--- src/rtl/tthbif_uart_tx_if.sv ---
// Byte-wide valid/ready handshake between the tthbif control logic and the UART transmitter.
interface tthbif_uart_tx_if #(
  parameter int DATA_BITS = 8
);
  logic [DATA_BITS-1:0] tx_data;
  logic                 tx_valid;
  logic                 tx_ready;

  modport master (output tx_data, output tx_valid, input tx_ready);
  modport slave  (input tx_data, input tx_valid, output tx_ready);
endinterface

--- src/rtl/tthbif_uart_tx.sv ---
// 8N1-style UART transmitter, LSB first, fixed divisor; drives the host-facing serial line.
// state | meaning
// IDLE  | line high, ready when enabled, waiting for a byte
// START | start bit (line low) for CLKS_PER_BIT cycles
// DATA  | DATA_BITS payload bits, LSB first, each CLKS_PER_BIT cycles
// STOP  | stop bit (line high) for CLKS_PER_BIT cycles
module tthbif_uart_tx #(
  parameter int CLKS_PER_BIT = 434,
  parameter int DATA_BITS    = 8
) (
  input  logic             clk_i,
  input  logic             rst_ni,
  input  logic             en_i,
  tthbif_uart_tx_if.slave  tx_if,
  output logic             busy_o,
  output logic             tx_o
);

  localparam int BAUD_W = $clog2(CLKS_PER_BIT);
  localparam int BIT_W  = $clog2(DATA_BITS + 1);

  typedef enum logic [1:0] {
    IDLE  = 2'd0,
    START = 2'd1,
    DATA  = 2'd2,
    STOP  = 2'd3
  } state_t;

  state_t               state_q, state_d;
  logic [BAUD_W-1:0]    baud_q, baud_d;
  logic [BIT_W-1:0]     bit_q, bit_d;
  logic [DATA_BITS-1:0] shift_q, shift_d;
  logic                 tx_q, tx_d;

  logic accept;
  logic baud_last;
  logic bit_last;

  // rst_ni in the ready term keeps ready low for the whole reset window
  assign tx_if.tx_ready = rst_ni && en_i && (state_q == IDLE);
  assign accept         = tx_if.tx_valid && tx_if.tx_ready;
  assign baud_last      = (baud_q == BAUD_W'(CLKS_PER_BIT - 1));
  assign bit_last       = (bit_q == BIT_W'(DATA_BITS - 1));
  assign busy_o         = (state_q != IDLE);
  assign tx_o           = tx_q;

  always_ff @(posedge clk_i or negedge rst_ni) begin
    if (!rst_ni) begin
      state_q <= IDLE;
      baud_q  <= '0;
      bit_q   <= '0;
      shift_q <= '0;
      tx_q    <= 1'b1;
    end else begin
      state_q <= state_d;
      baud_q  <= baud_d;
      bit_q   <= bit_d;
      shift_q <= shift_d;
      tx_q    <= tx_d;
    end
  end

  always_comb begin
    state_d = state_q;
    baud_d  = baud_q;
    bit_d   = bit_q;
    shift_d = shift_q;
    tx_d    = tx_q;
    unique case (state_q)
      IDLE: begin
        tx_d = 1'b1;
        if (accept) begin
          state_d = START;
          shift_d = tx_if.tx_data;
          baud_d  = '0;
          tx_d    = 1'b0;
        end
      end
      START: begin
        if (baud_last) begin
          state_d = DATA;
          baud_d  = '0;
          bit_d   = '0;
          tx_d    = shift_q[0];
        end else begin
          baud_d = baud_q + BAUD_W'(1);
        end
      end
      DATA: begin
        if (baud_last) begin
          baud_d = '0;
          if (bit_last) begin
            state_d = STOP;
            tx_d    = 1'b1;
          end else begin
            // the line follows the bit that becomes shift[0] after this shift
            shift_d = shift_q >> 1;
            bit_d   = bit_q + BIT_W'(1);
            tx_d    = shift_q[1];
          end
        end else begin
          baud_d = baud_q + BAUD_W'(1);
        end
      end
      STOP: begin
        tx_d = 1'b1;
        if (baud_last) begin
          state_d = IDLE;
          baud_d  = '0;
        end else begin
          baud_d = baud_q + BAUD_W'(1);
        end
      end
      default: begin
        state_d = IDLE;
        tx_d    = 1'b1;
      end
    endcase
  end

endmodule

--- src/flat_wrapper.sv ---
// flat-port wrapper written by rule: the top's interface ports become plain ports
module tthbif_uart_tx_flat 
#(
  parameter int CLKS_PER_BIT = 434,
  parameter int DATA_BITS    = 8
)
  (clk_i, rst_ni, en_i, busy_o, tx_o, tx_if_tx_data, tx_if_tx_valid, tx_if_tx_ready);
  tthbif_uart_tx_if #(.DATA_BITS(DATA_BITS)) tx_if_i ();
  input  logic clk_i;
  input  logic rst_ni;
  input  logic en_i;
  output logic busy_o;
  output logic tx_o;
  input wire logic [$bits(tx_if_i.tx_data)-1:0] tx_if_tx_data;
  input wire logic [$bits(tx_if_i.tx_valid)-1:0] tx_if_tx_valid;
  output wire logic [$bits(tx_if_i.tx_ready)-1:0] tx_if_tx_ready;
  assign tx_if_i.tx_data = tx_if_tx_data;
  assign tx_if_i.tx_valid = tx_if_tx_valid;
  assign tx_if_tx_ready = tx_if_i.tx_ready;
  tthbif_uart_tx #(.CLKS_PER_BIT(CLKS_PER_BIT), .DATA_BITS(DATA_BITS)) u_core (.clk_i(clk_i), .rst_ni(rst_ni), .en_i(en_i), .tx_if(tx_if_i), .busy_o(busy_o), .tx_o(tx_o));
endmodule
--- config.mk ---
export PLATFORM = ihp-sg13g2
export DESIGN_NAME = tthbif_uart_tx_flat
export DESIGN_NICKNAME = d
export VERILOG_FILES = /design/src/rtl/tthbif_uart_tx_if.sv /design/src/rtl/tthbif_uart_tx.sv /design/src/flat_wrapper.sv
export SDC_FILE = /design/constraint.sdc
export NUM_CORES = 1
export LEC_CHECK = 0
export BUFFER_PORTS_ARGS = -buffer_cell sg13g2_buf_4
export CORE_UTILIZATION = 60
export DETAILED_ROUTE_END_ITERATION = 6
export PLACE_DENSITY_LB_ADDON = 0.2
export SYNTH_ARGS = -nofsm -noshare
export SYNTH_HDL_FRONTEND = slang
export SYNTH_SLANG_ARGS = --single-unit
--- constraint.sdc ---
create_clock -name clk_i -period 2.25 [get_ports clk_i]
set_clock_uncertainty 0.15 [all_clocks]
set_input_delay 0.225 -clock clk_i [delete_from_list [all_inputs] [get_ports clk_i]]
set_output_delay 0.225 -clock clk_i [all_outputs]
set_load 0.02 [all_outputs]
==> impl_metrics.ini, run 1 <==
[worst_setup_path]
cp-end-kind = output port
crit_arrival_ns = 1.14
worstPathRequired_ns = 1.88
crit_type = register to output port
worst-path-max-fanout = 7
start_kind = register

[route]
drtIter0Drc = 112
drcViolationCount = 0
final_antenna_net_count = 0
wl_per_cell_um = 23.13
drtPass1Iterations = 4
wl_um = 4556
viasPerCell = 6.802
vias = 1340

[clock_tree]
clockBufferDepth = 2
cts-root-buf = buf_2
cts_tree = built
post-cts-setup-buffer-count = 0
cts-resized-gates = 0
clk_latency_ns = 0.20
hold_buffers = 0
htree_num_levels = 2
cts.clk_slew.worst_paths_ns = 0.07
numCtsBuffers = 5
clock-sinks = 24

[timing]
relSlewSlack_pct = 85.25
setup_tns_ns = 0
min_period_ns = 1.514
worst_pin_slew_ns = 0.3698
rsz0062_at_grt = false
hold_viol_final = 0
post-route-period-util_pct = 67.30
slew_viol_final = 0
setup_viol = 0
fmax_ghz = 0.6604
drv_fanout = 0

[finish]
post-route-util_pct = 72.13
fin_area_um2 = 2827
n_antenna_cell = 0
nets = 211
area_growth_pct = 9.951
drive_gt1_share_pct = 12.69

[synthesis]
syn_nets = 184
syn_area_um2 = 2571
netlist_instances = 172
ys_ff_latch = 24
synth.avg_cell_area_um2 = 14.95
yosysSeqAreaShare_pct = 45.73
yosys.cell_types.count = 29
yosys_warnings = 1

[grt]
grt_start_max_net_pins = 9
antenna_found_initial = 0
grt_pass1_vias = 1332
grt_usage_pct = 7.032
grt_overflow = 0
grt_pass1_wl_um = 7682

[place]
hpwlAfterDp_um = 3531
placedInstanceArea_um2 = 2781
place_congestion = 0.4690
port_buffers = 14

[floorplan]
io_pins = 15
die_area_um2 = 10090
die_w_um = 100.5
rows = 16
n_tap_cell = 0
core_area_um2 = 3919
initial_utilization_pct = 65.60
die_h_um = 100.5

[power_and_ir_drop]
power.density_nw_per_um2 = 243.0
p_leak_nw = 82.02
ir_worst_vdd_mv = 1.995

[job]
drv_cap = 0

[hold_path]
hold_path_class = input port to asynchronous set/reset pin

[outcome]
outcome = finished clean
-- flip-flops by register name, summed over array words and instances (netlist names) --
register,flops
u_core.shift_q,8
u_core.bit_q,4
u_core.state_q,2
u_core.baud_q,9
u_core.tx_o,1
-- where the power goes --
part	internal (W)	switching, W	total [W]
Clock	0.0000446	0.0000864	0.000131
Combinational	0.0000100	0.00000786	0.0000179
Sequential	0.000538	0	0.000538
Total	0.000593	0.0000942	0.000687
-- critical path, cell delays in order (launching register included) --
cell and delay (ns):
dfrbpq_1 0.22, buf_1 0.16, nor2_2 0.14, buf_1 0.16, and3_1 0.16, buf_4 0.10
-- final timing paths --
kind	start	slack, ns	to	depth (start not counted)
hold / removal	rst_ni	0.07	u_core.shift_q[2]$_DFFE_PN0P_	1
max in group asynchronous	rst_ni	1.38	u_core.baud_q[7]$_DFFE_PN0P_	3
setup / recovery	u_core.state_q[1]$_DFFE_PN0P_	0.74	tx_if_tx_ready	5
setup reg to reg	u_core.state_q[1]$_DFFE_PN0P_	0.83	u_core.shift_q[5]$_DFFE_PN0P_	7
hold reg to reg	u_core.tx_o$_DFFE_PN1P_	0.18	u_core.tx_o$_DFFE_PN1P_	1
min in group clk_i	tx_if_tx_data[7]	0.07	u_core.shift_q[7]$_DFFE_PN0P_	3
-- layout by cell type (no fill, tap or decap), types with 8 or more instances in the layout --
master    instances
nand2_1          22
nand4_1           9
and2_1            8
dfrbpq_1         24
nand3_1          16
a21oi_1          15
o21ai_1          21
buf_1            14
buf_4            14
inv_1             8
-- area by class of cell --
| class | instances | area [um^2] |
|---|---|---|
| multi-input combinational | 132 | 1257 |
| sequential | 24 | 1176 |
| fill | 188 | 1092 |
| timing repair buffer | 28 | 304.8 |
| clock buffer | 5 | 45.36 |
| inverter | 8 | 43.55 |
-- synth_stat cells --
master / number / area (um^2)
buf_8: 2 / 47.17
nand2b_1: 4 / 36.29
nand2_1: 22 / 159.7
nand2b_2: 1 / 14.52
nor3_1: 5 / 45.36
nand3b_1: 1 / 12.70
mux2_1: 1 / 18.14
nor2_1: 5 / 36.29
inv_1: 8 / 43.55
or4_1: 1 / 14.52
xnor2_1: 2 / 29.03
nor3_2: 1 / 16.33
nand3_1: 16 / 145.2
and2_1: 8 / 72.58
o21ai_1: 21 / 190.5
or3_1: 1 / 12.70
nor2_2: 3 / 32.66
buf_2: 2 / 18.14
buf_1: 4 / 29.03
a21o_1: 2 / 25.40
nor2b_1: 2 / 18.14
a22oi_1: 3 / 32.55
or3_2: 1 / 14.52
and4_1: 2 / 29.03
nand4_1: 9 / 97.98
and3_1: 1 / 12.70
dfrbpq_1: 24 / 1176
nor4_1: 5 / 54.43
a21oi_1: 15 / 136.1
-- stage by stage --
stage	worst slack [ns]	cells	hold slack, ns	power [W]
6_report	0.7357	197	0.07043	0.0006870
5_1_grt	0.6402	197	0.04948	0.0007038
4_1_cts	0.7339	197	0.06720	0.0006884
3_5_place_dp	0.8683	192	0.1649	0.0005654
3_3_place_gp	0.9188	192	0.1508	0.0005653
2_1_floorplan	1.086	172	0.1304	0.0005486
-- metal layers --
layer / share of wire (%) / global-route usage [%] / wire length [um] / up-vias
Metal1: - / - / - / 681
Metal2: 51 / 18.26 / 2311 / 597
Metal3: 43 / 10.40 / 1940 / 60
Metal4: 6.4 / 0.4948 / 290 / 2
Metal5: 0.29 / 0 / 13 / -
-- cell families after synthesis --
family	synth area share (%)
buf+inv	5.364
flops	45.73
compound gates	14.96
mux	0.7057
xor+xnor	1.129
simple gates	32.11
(Power assumes the default switching activity.)
==> inputs of run 2 (changes only) <==
ABC_AREA = 1   (was not set)
CORE_UTILIZATION = 58   (was 60)
clock period = 1.4 ns   (was 2.25 ns; I/O delays follow)
==> impl_metrics.ini, run 2 <==
[grt]
grt_start_max_net_pins = 9
grt_overflow = 0
grt_pass1_wl_um = 6674
grt_pass1_vias = 1170
antenna_found_initial = 0
grt_usage_pct = 6.136

[synthesis]
yosysSeqAreaShare_pct = 47.72
synth_top_area_share_pct = 47.72
synthFlopType = dfrbpq_1
syn_nets = 173
yosys_warnings = 1
syn_area_um2 = 2464
synth.avg_cell_area_um2 = 15.30
netlist_instances = 161
synth_top_area_cell = dfrbpq_1
yosys.cell_types.count = 25
synthTopCellsByArea = dfrbpq_1 (48%), nand2_2 (8.4%), nand2_1 (6.2%), mux2_2 (4.9%), nor2_1 (4.4%)
synth_most_common_cell = dfrbpq_1
netlist_top_cells_count = dfrbpq_1 (24), nand2_1 (21), nand2_2 (19), inv_1 (18), nor2_1 (15)
ys_ff_latch = 24

[place]
hpwlAfterDp_um = 3171
place_congestion = 0.4994
port_buffers = 14

[outcome]
outcome = finished clean

[clock_tree]
htree_num_levels = 2
clk_latency_ns = 0.20
cts.clk_slew.worst_paths_ns = 0.06
post-cts-setup-buffer-count = 0
numCtsBuffers = 5
clock-sinks = 24
cts-resized-gates = 0
cts_tree = built
clockBufferDepth = 2
cts-root-buf = buf_2

[route]
drcViolationCount = 0
wl_um = 3906
viasPerCell = 6.195
final_antenna_net_count = 0
drtPass1Iterations = 4
wl_per_cell_um = 20.56
drtIter0Drc = 70
vias = 1177

[worst_setup_path]
crit_arrival_ns = 1.18
cp-end-kind = register
start_kind = register
worstPathRequired_ns = 1.33
worst-path-max-fanout = 6
crit_type = register to register

[finish]
largest_register_ff_count = 9
nFillCells = 194
drive_gt1_share_pct = 27.37
nets = 204
final_common_cell = dfrbpq_1
n_antenna_cell = 0
final_cell_mix = dfrbpq_1 (24), nand2_1 (21), nand2_2 (19)
top_register = u_core.baud_q
area_growth_pct = 12.44
reg.largest.list = u_core.baud_q: 9 flops, u_core.shift_q: 8 flops, u_core.bit_q: 4 flops

[timing]
slew_viol_final = 0
post-route-period-util_pct = 89.22
hold-worst-slack_ns = 0.08477
drv_fanout = 0
setup_viol = 0
min_period_ns = 1.249
fmax_ghz = 0.8005
rsz0062_at_grt = false
hold_viol_final = 0
setup_tns_ns = 0
relSlewSlack_pct = 89.65
worst_pin_slew_ns = 0.2596

[floorplan]
core_area_um2 = 3919
rows = 16
die_h_um = 100.2
die_w_um = 100.2
die_area_um2 = 10040
io_pins = 15
initial_utilization_pct = 62.87
n_tap_cell = 0

[power_and_ir_drop]
clkPwrFrac_pct = 17.4
ir_worst_vdd_mv = 2.794
power.density_nw_per_um2 = 413.3
p_leak_nw = 87.30
intPower_w = 0.001002
pwr-share-seq_pct = 79.2
switchingPower_w = 0.0001432
p_comb_share_pct = 3.4
p_sw_share_pct = 12.50

[hold_path]
hold_path_class = input port to register

[job]
drv_cap = 0
run 2: cell types whose count changed after synthesis, moves of 8 or more:
cell / previous run / this run
inv_1: 8 / 18
nand2_2: 0 / 19
and2_1: 8 / 0
nor2_1: 5 / 15
o21ai_1: 21 / 11
run 2: critical path: stages (launching register included):
cell and delay (ns):
dfrbpq_1 0.24, nor2_1 0.24, a21oi_2 0.13, nand3_1 0.07, buf_1 0.19, nand2_2 0.08
nand2_2 0.04
run 2: repair_timing:
item / CTS / global route
hold buffers: 1 / 0
endpoints found under the hold margin: 1 / 0
endpoints found under the setup margin: 0 / 0
run 2: through the flow:
| stage | util, % | area, um^2 | instances | setup WS (ns) | power (W) |
|---|---|---|---|---|---|
| after CTS | 70.69 | 2771 | 190 | 0.1334 | 0.001153 |
| after detailed placement | 69.12 | 2709 | 184 | 0.1602 | 0.0009608 |
| final | 70.69 | 2771 | 190 | 0.1509 | 0.001145 |
| after floorplan | - | 2464 | 161 | 0.2700 | 0.0009322 |
| after global routing | 70.69 | 2771 | 190 | 0.02125 | 0.001180 |
| after global placement | 69.12 | 2709 | 184 | 0.1845 | 0.0009593 |
run 2: cells by family after synthesis:
kind of cell,share of synthesized area (%)
AND/OR/NAND/NOR,31.30
multiplexers,4.860
flip-flops,47.72
AO/OA/AOI/OAI,8.834
buffers and inverters,7.290
run 2: power by group through the flow:
| stage | registers, W | logic [W] | clock network (W) |
|---|---|---|---|
| after floorplan | 0.000924 | 0.00000778 | 0 |
| after global placement | 0.000924 | 0.0000356 | 0 |
| after detailed placement | 0.000924 | 0.0000371 | 0 |
| after CTS | 0.000906 | 0.0000390 | 0.000207 |
| after global routing | 0.000904 | 0.0000418 | 0.000235 |
| final | 0.000907 | 0.0000387 | 0.000199 |
run 2: metal layers:
layer / vias up / track usage [%] / routed length (um)
Metal2: 534 / 16.87 / 2152
Metal4: 0 / 0 / 166
Metal1: 607 / - / -
Metal5: - / 0 / 0
Metal3: 36 / 8.704 / 1586
run 2: final cells by class:
cell class	instances	area, um^2	area share [%]
Clock buffer	5	45.36	1.637
Inverter	21	134.3	4.846
Multi-Input combinational cell	113	1109	40.01
Sequential cell	24	1176	42.44
Timing Repair Buffer	27	306.6	11.07
run 2: path summary, 6_finish.rpt:
kind | slack [ns] | cells past startpoint | endpoint | from
max | 0.15 | 6 | u_core.shift_q[0]$_DFFE_PN0P_ | u_core.state_q[0]$_DFFE_PN0P_
min | 0.08 | 5 | u_core.shift_q[0]$_DFFE_PN0P_ | tx_if_tx_data[0]
max reg2reg | 0.15 | 6 | u_core.shift_q[0]$_DFFE_PN0P_ | u_core.state_q[0]$_DFFE_PN0P_
min reg2reg | 0.15 | 2 | u_core.shift_q[7]$_DFFE_PN0P_ | u_core.shift_q[7]$_DFFE_PN0P_
max in group asynchronous | 0.46 | 4 | u_core.bit_q[3]$_DFFE_PN0P_ | rst_ni
min in group asynchronous | 0.20 | 2 | u_core.baud_q[0]$_DFFE_PN0P_ | rst_ni
==> inputs of run 3 (changes only) <==
CORE_UTILIZATION = 60   (was 58)
CTS_BUF_LIST = sg13g2_buf_8   (was not set)
PLACE_DENSITY = 0.83   (was not set)
PLACE_DENSITY_LB_ADDON = not set   (was 0.2)
==> impl_metrics.ini, run 3 (synthesized netlist as in run 2, its figures left out) <==
[outcome]
outcome = finished clean

[power_and_ir_drop]
p_sw_share_pct = 12.86
ir_worst_vdd_mv = 6.074
pwr-share-seq_pct = 66.5
power.total_w = 0.001378
power.density_nw_per_um2 = 481.9
intPower_w = 0.001201
p_comb_share_pct = 2.6
p_leak_nw = 79.99
clkPwrFrac_pct = 30.9
switchingPower_w = 0.0001772

[clock_tree]
clock-sinks = 24
cts-root-buf = buf_8
htree_num_levels = 2
cts.clk_slew.worst_paths_ns = 0.03
clk_latency_ns = 0.14
cts-resized-gates = 0
cts_tree = built
clockBufferDepth = 2
numCtsBuffers = 5

[finish]
reg.largest.list = u_core.baud_q: 9 flops, u_core.shift_q: 8 flops, u_core.bit_q: 4 flops
top_register = u_core.baud_q
final_cell_mix = dfrbpq_1 (24), nand2_1 (21), nand2_2 (19)
final_common_cell = dfrbpq_1
register_area_um2 = 1176
drive_gt1_share_pct = 28.27
n_antenna_cell = 0
nets = 205
largest_register_ff_count = 9
multi_input_area_um2 = 1109
nFillCells = 173
area_growth_pct = 16.05
post-route-util_pct = 74.62

[worst_setup_path]
crit_type = register to register
start_kind = register
cp-end-kind = register
cp_cell_sequence = inv_1, nor2_2, nand2_2, nor2_2, nand2b_2, nand2_2, buf_1, nand4_1, nand2_2
slowest_stage = dfrbpq_1
worst-path-max-fanout = 7
worstPathRequired_ns = 1.27
critPathMaxStageDelay_ns = 0.21
cp_common_cell = nand2_2
crit_arrival_ns = 1.15

[timing]
min_period_ns = 1.281
rsz0062_at_grt = false
post-route-period-util_pct = 91.51
setup_tns_ns = 0
setup_viol = 0
fmax_ghz = 0.7806
slew_viol_final = 0
hold_viol_final = 0
relSlewSlack_pct = 90.00
drv_fanout = 0
worst_pin_slew_ns = 0.2507

[grt]
busiest_layer = Metal2
grt_start_max_net_pins = 9
grt_overflow = 0
metal3_usage_pct = 9.927
grt_pass1_vias = 1206
grtUsagemetal4_pct = 0.8673
antenna_found_initial = 0
grt_usage_pct = 6.863
grtUsagemetal2_pct = 17.76
grt_pass1_wl_um = 7228

[floorplan]
die_h_um = 99.08
core_area_um2 = 3832
die_area_um2 = 9817
io_pins = 15
die_w_um = 99.08
initial_utilization_pct = 64.30
n_tap_cell = 0
rows = 16

[route]
final_antenna_net_count = 0
drcViolationCount = 0
drtIter0Drc = 124
viasPerCell = 6.136
wl_metal2_um = 2252
drtPass1Iterations = 4
wl_per_cell_um = 22.31
wl_metal4_um = 238
wl_metal3_um = 1770
vias = 1172
wl_um = 4261

[place]
port_buffers = 14
hpwlAfterDp_um = 3293
place_congestion = 0.4673

[job]
drv_cap = 0

[hold_path]
hold_path_class = input port to asynchronous set/reset pin
[run 3: cell count changes in the layout (fill, tap and decap cells not counted), sizes merged]
cell / previous run / this run
dlygate4sd3: 1 / 0
buf: 31 / 33
[run 3: cell type report]
type	count	share of cell area, %
Inverter	21	4.695
Timing Repair Buffer	28	11.29
Multi-Input combinational cell	113	38.77
Sequential cell	24	41.12
Clock buffer	5	4.124
[run 3: path summary, 6_finish.rpt]
check,startpoint,to,slack (ns),depth (start not counted)
setup / recovery,u_core.baud_q[0]$_DFFE_PN0P_,u_core.shift_q[6]$_DFFE_PN0P_,0.12,9
hold / removal,rst_ni,u_core.shift_q[4]$_DFFE_PN0P_,0.04,1
setup reg to reg,u_core.baud_q[0]$_DFFE_PN0P_,u_core.shift_q[6]$_DFFE_PN0P_,0.12,9
hold reg to reg,u_core.shift_q[5]$_DFFE_PN0P_,u_core.shift_q[5]$_DFFE_PN0P_,0.14,2
max in group asynchronous,rst_ni,u_core.tx_o$_DFFE_PN1P_,0.55,3
min in group clk_i,tx_if_tx_data[7],u_core.shift_q[7]$_DFFE_PN0P_,0.05,3
[run 3: per-stage QoR]
stage	setup slack (ns)	cell area [um^2]	hold slack [ns]	cells
after floorplan	0.2700	2464	0.08701	161
after global placement	0.2146	2711	0.1233	182
after detailed placement	0.1705	2711	0.1300	182
after CTS	0.1437	2829	0.04323	187
after global routing	0.01479	2859	0.04287	191
final	0.1189	2859	0.04455	191
[run 3: critical path: cells and delay by family (launching register included)]
kind	cells	cell delay, ns
buffers and inverters	2	0.22
DFF	1	0.21
and+or+nand+nor	7	0.58
[run 3: per-layer routing]
metal   share of wire, %  vias to the layer above
Metal1                 -                      615
Metal2                53                      517
Metal3                42                       40
Metal4               5.6                        0
Metal5                 0                        -
[run 3: what timing repair did]
item / in CTS / in global routing
hold buffers: 0 / 0
setup buffers: 0 / 4
endpoints found under the setup margin: 0 / 1
[run 3: power by group through the flow]
stage | logic (W) | clock network [W] | registers [W]
2_1_floorplan | 0.00000778 | 0 | 0.000924
3_3_place_gp | 0.0000353 | 0 | 0.000924
3_5_place_dp | 0.0000367 | 0 | 0.000924
4_1_cts | 0.0000368 | 0.000429 | 0.000916
5_1_grt | 0.0000395 | 0.000453 | 0.000915
6_report | 0.0000365 | 0.000426 | 0.000916
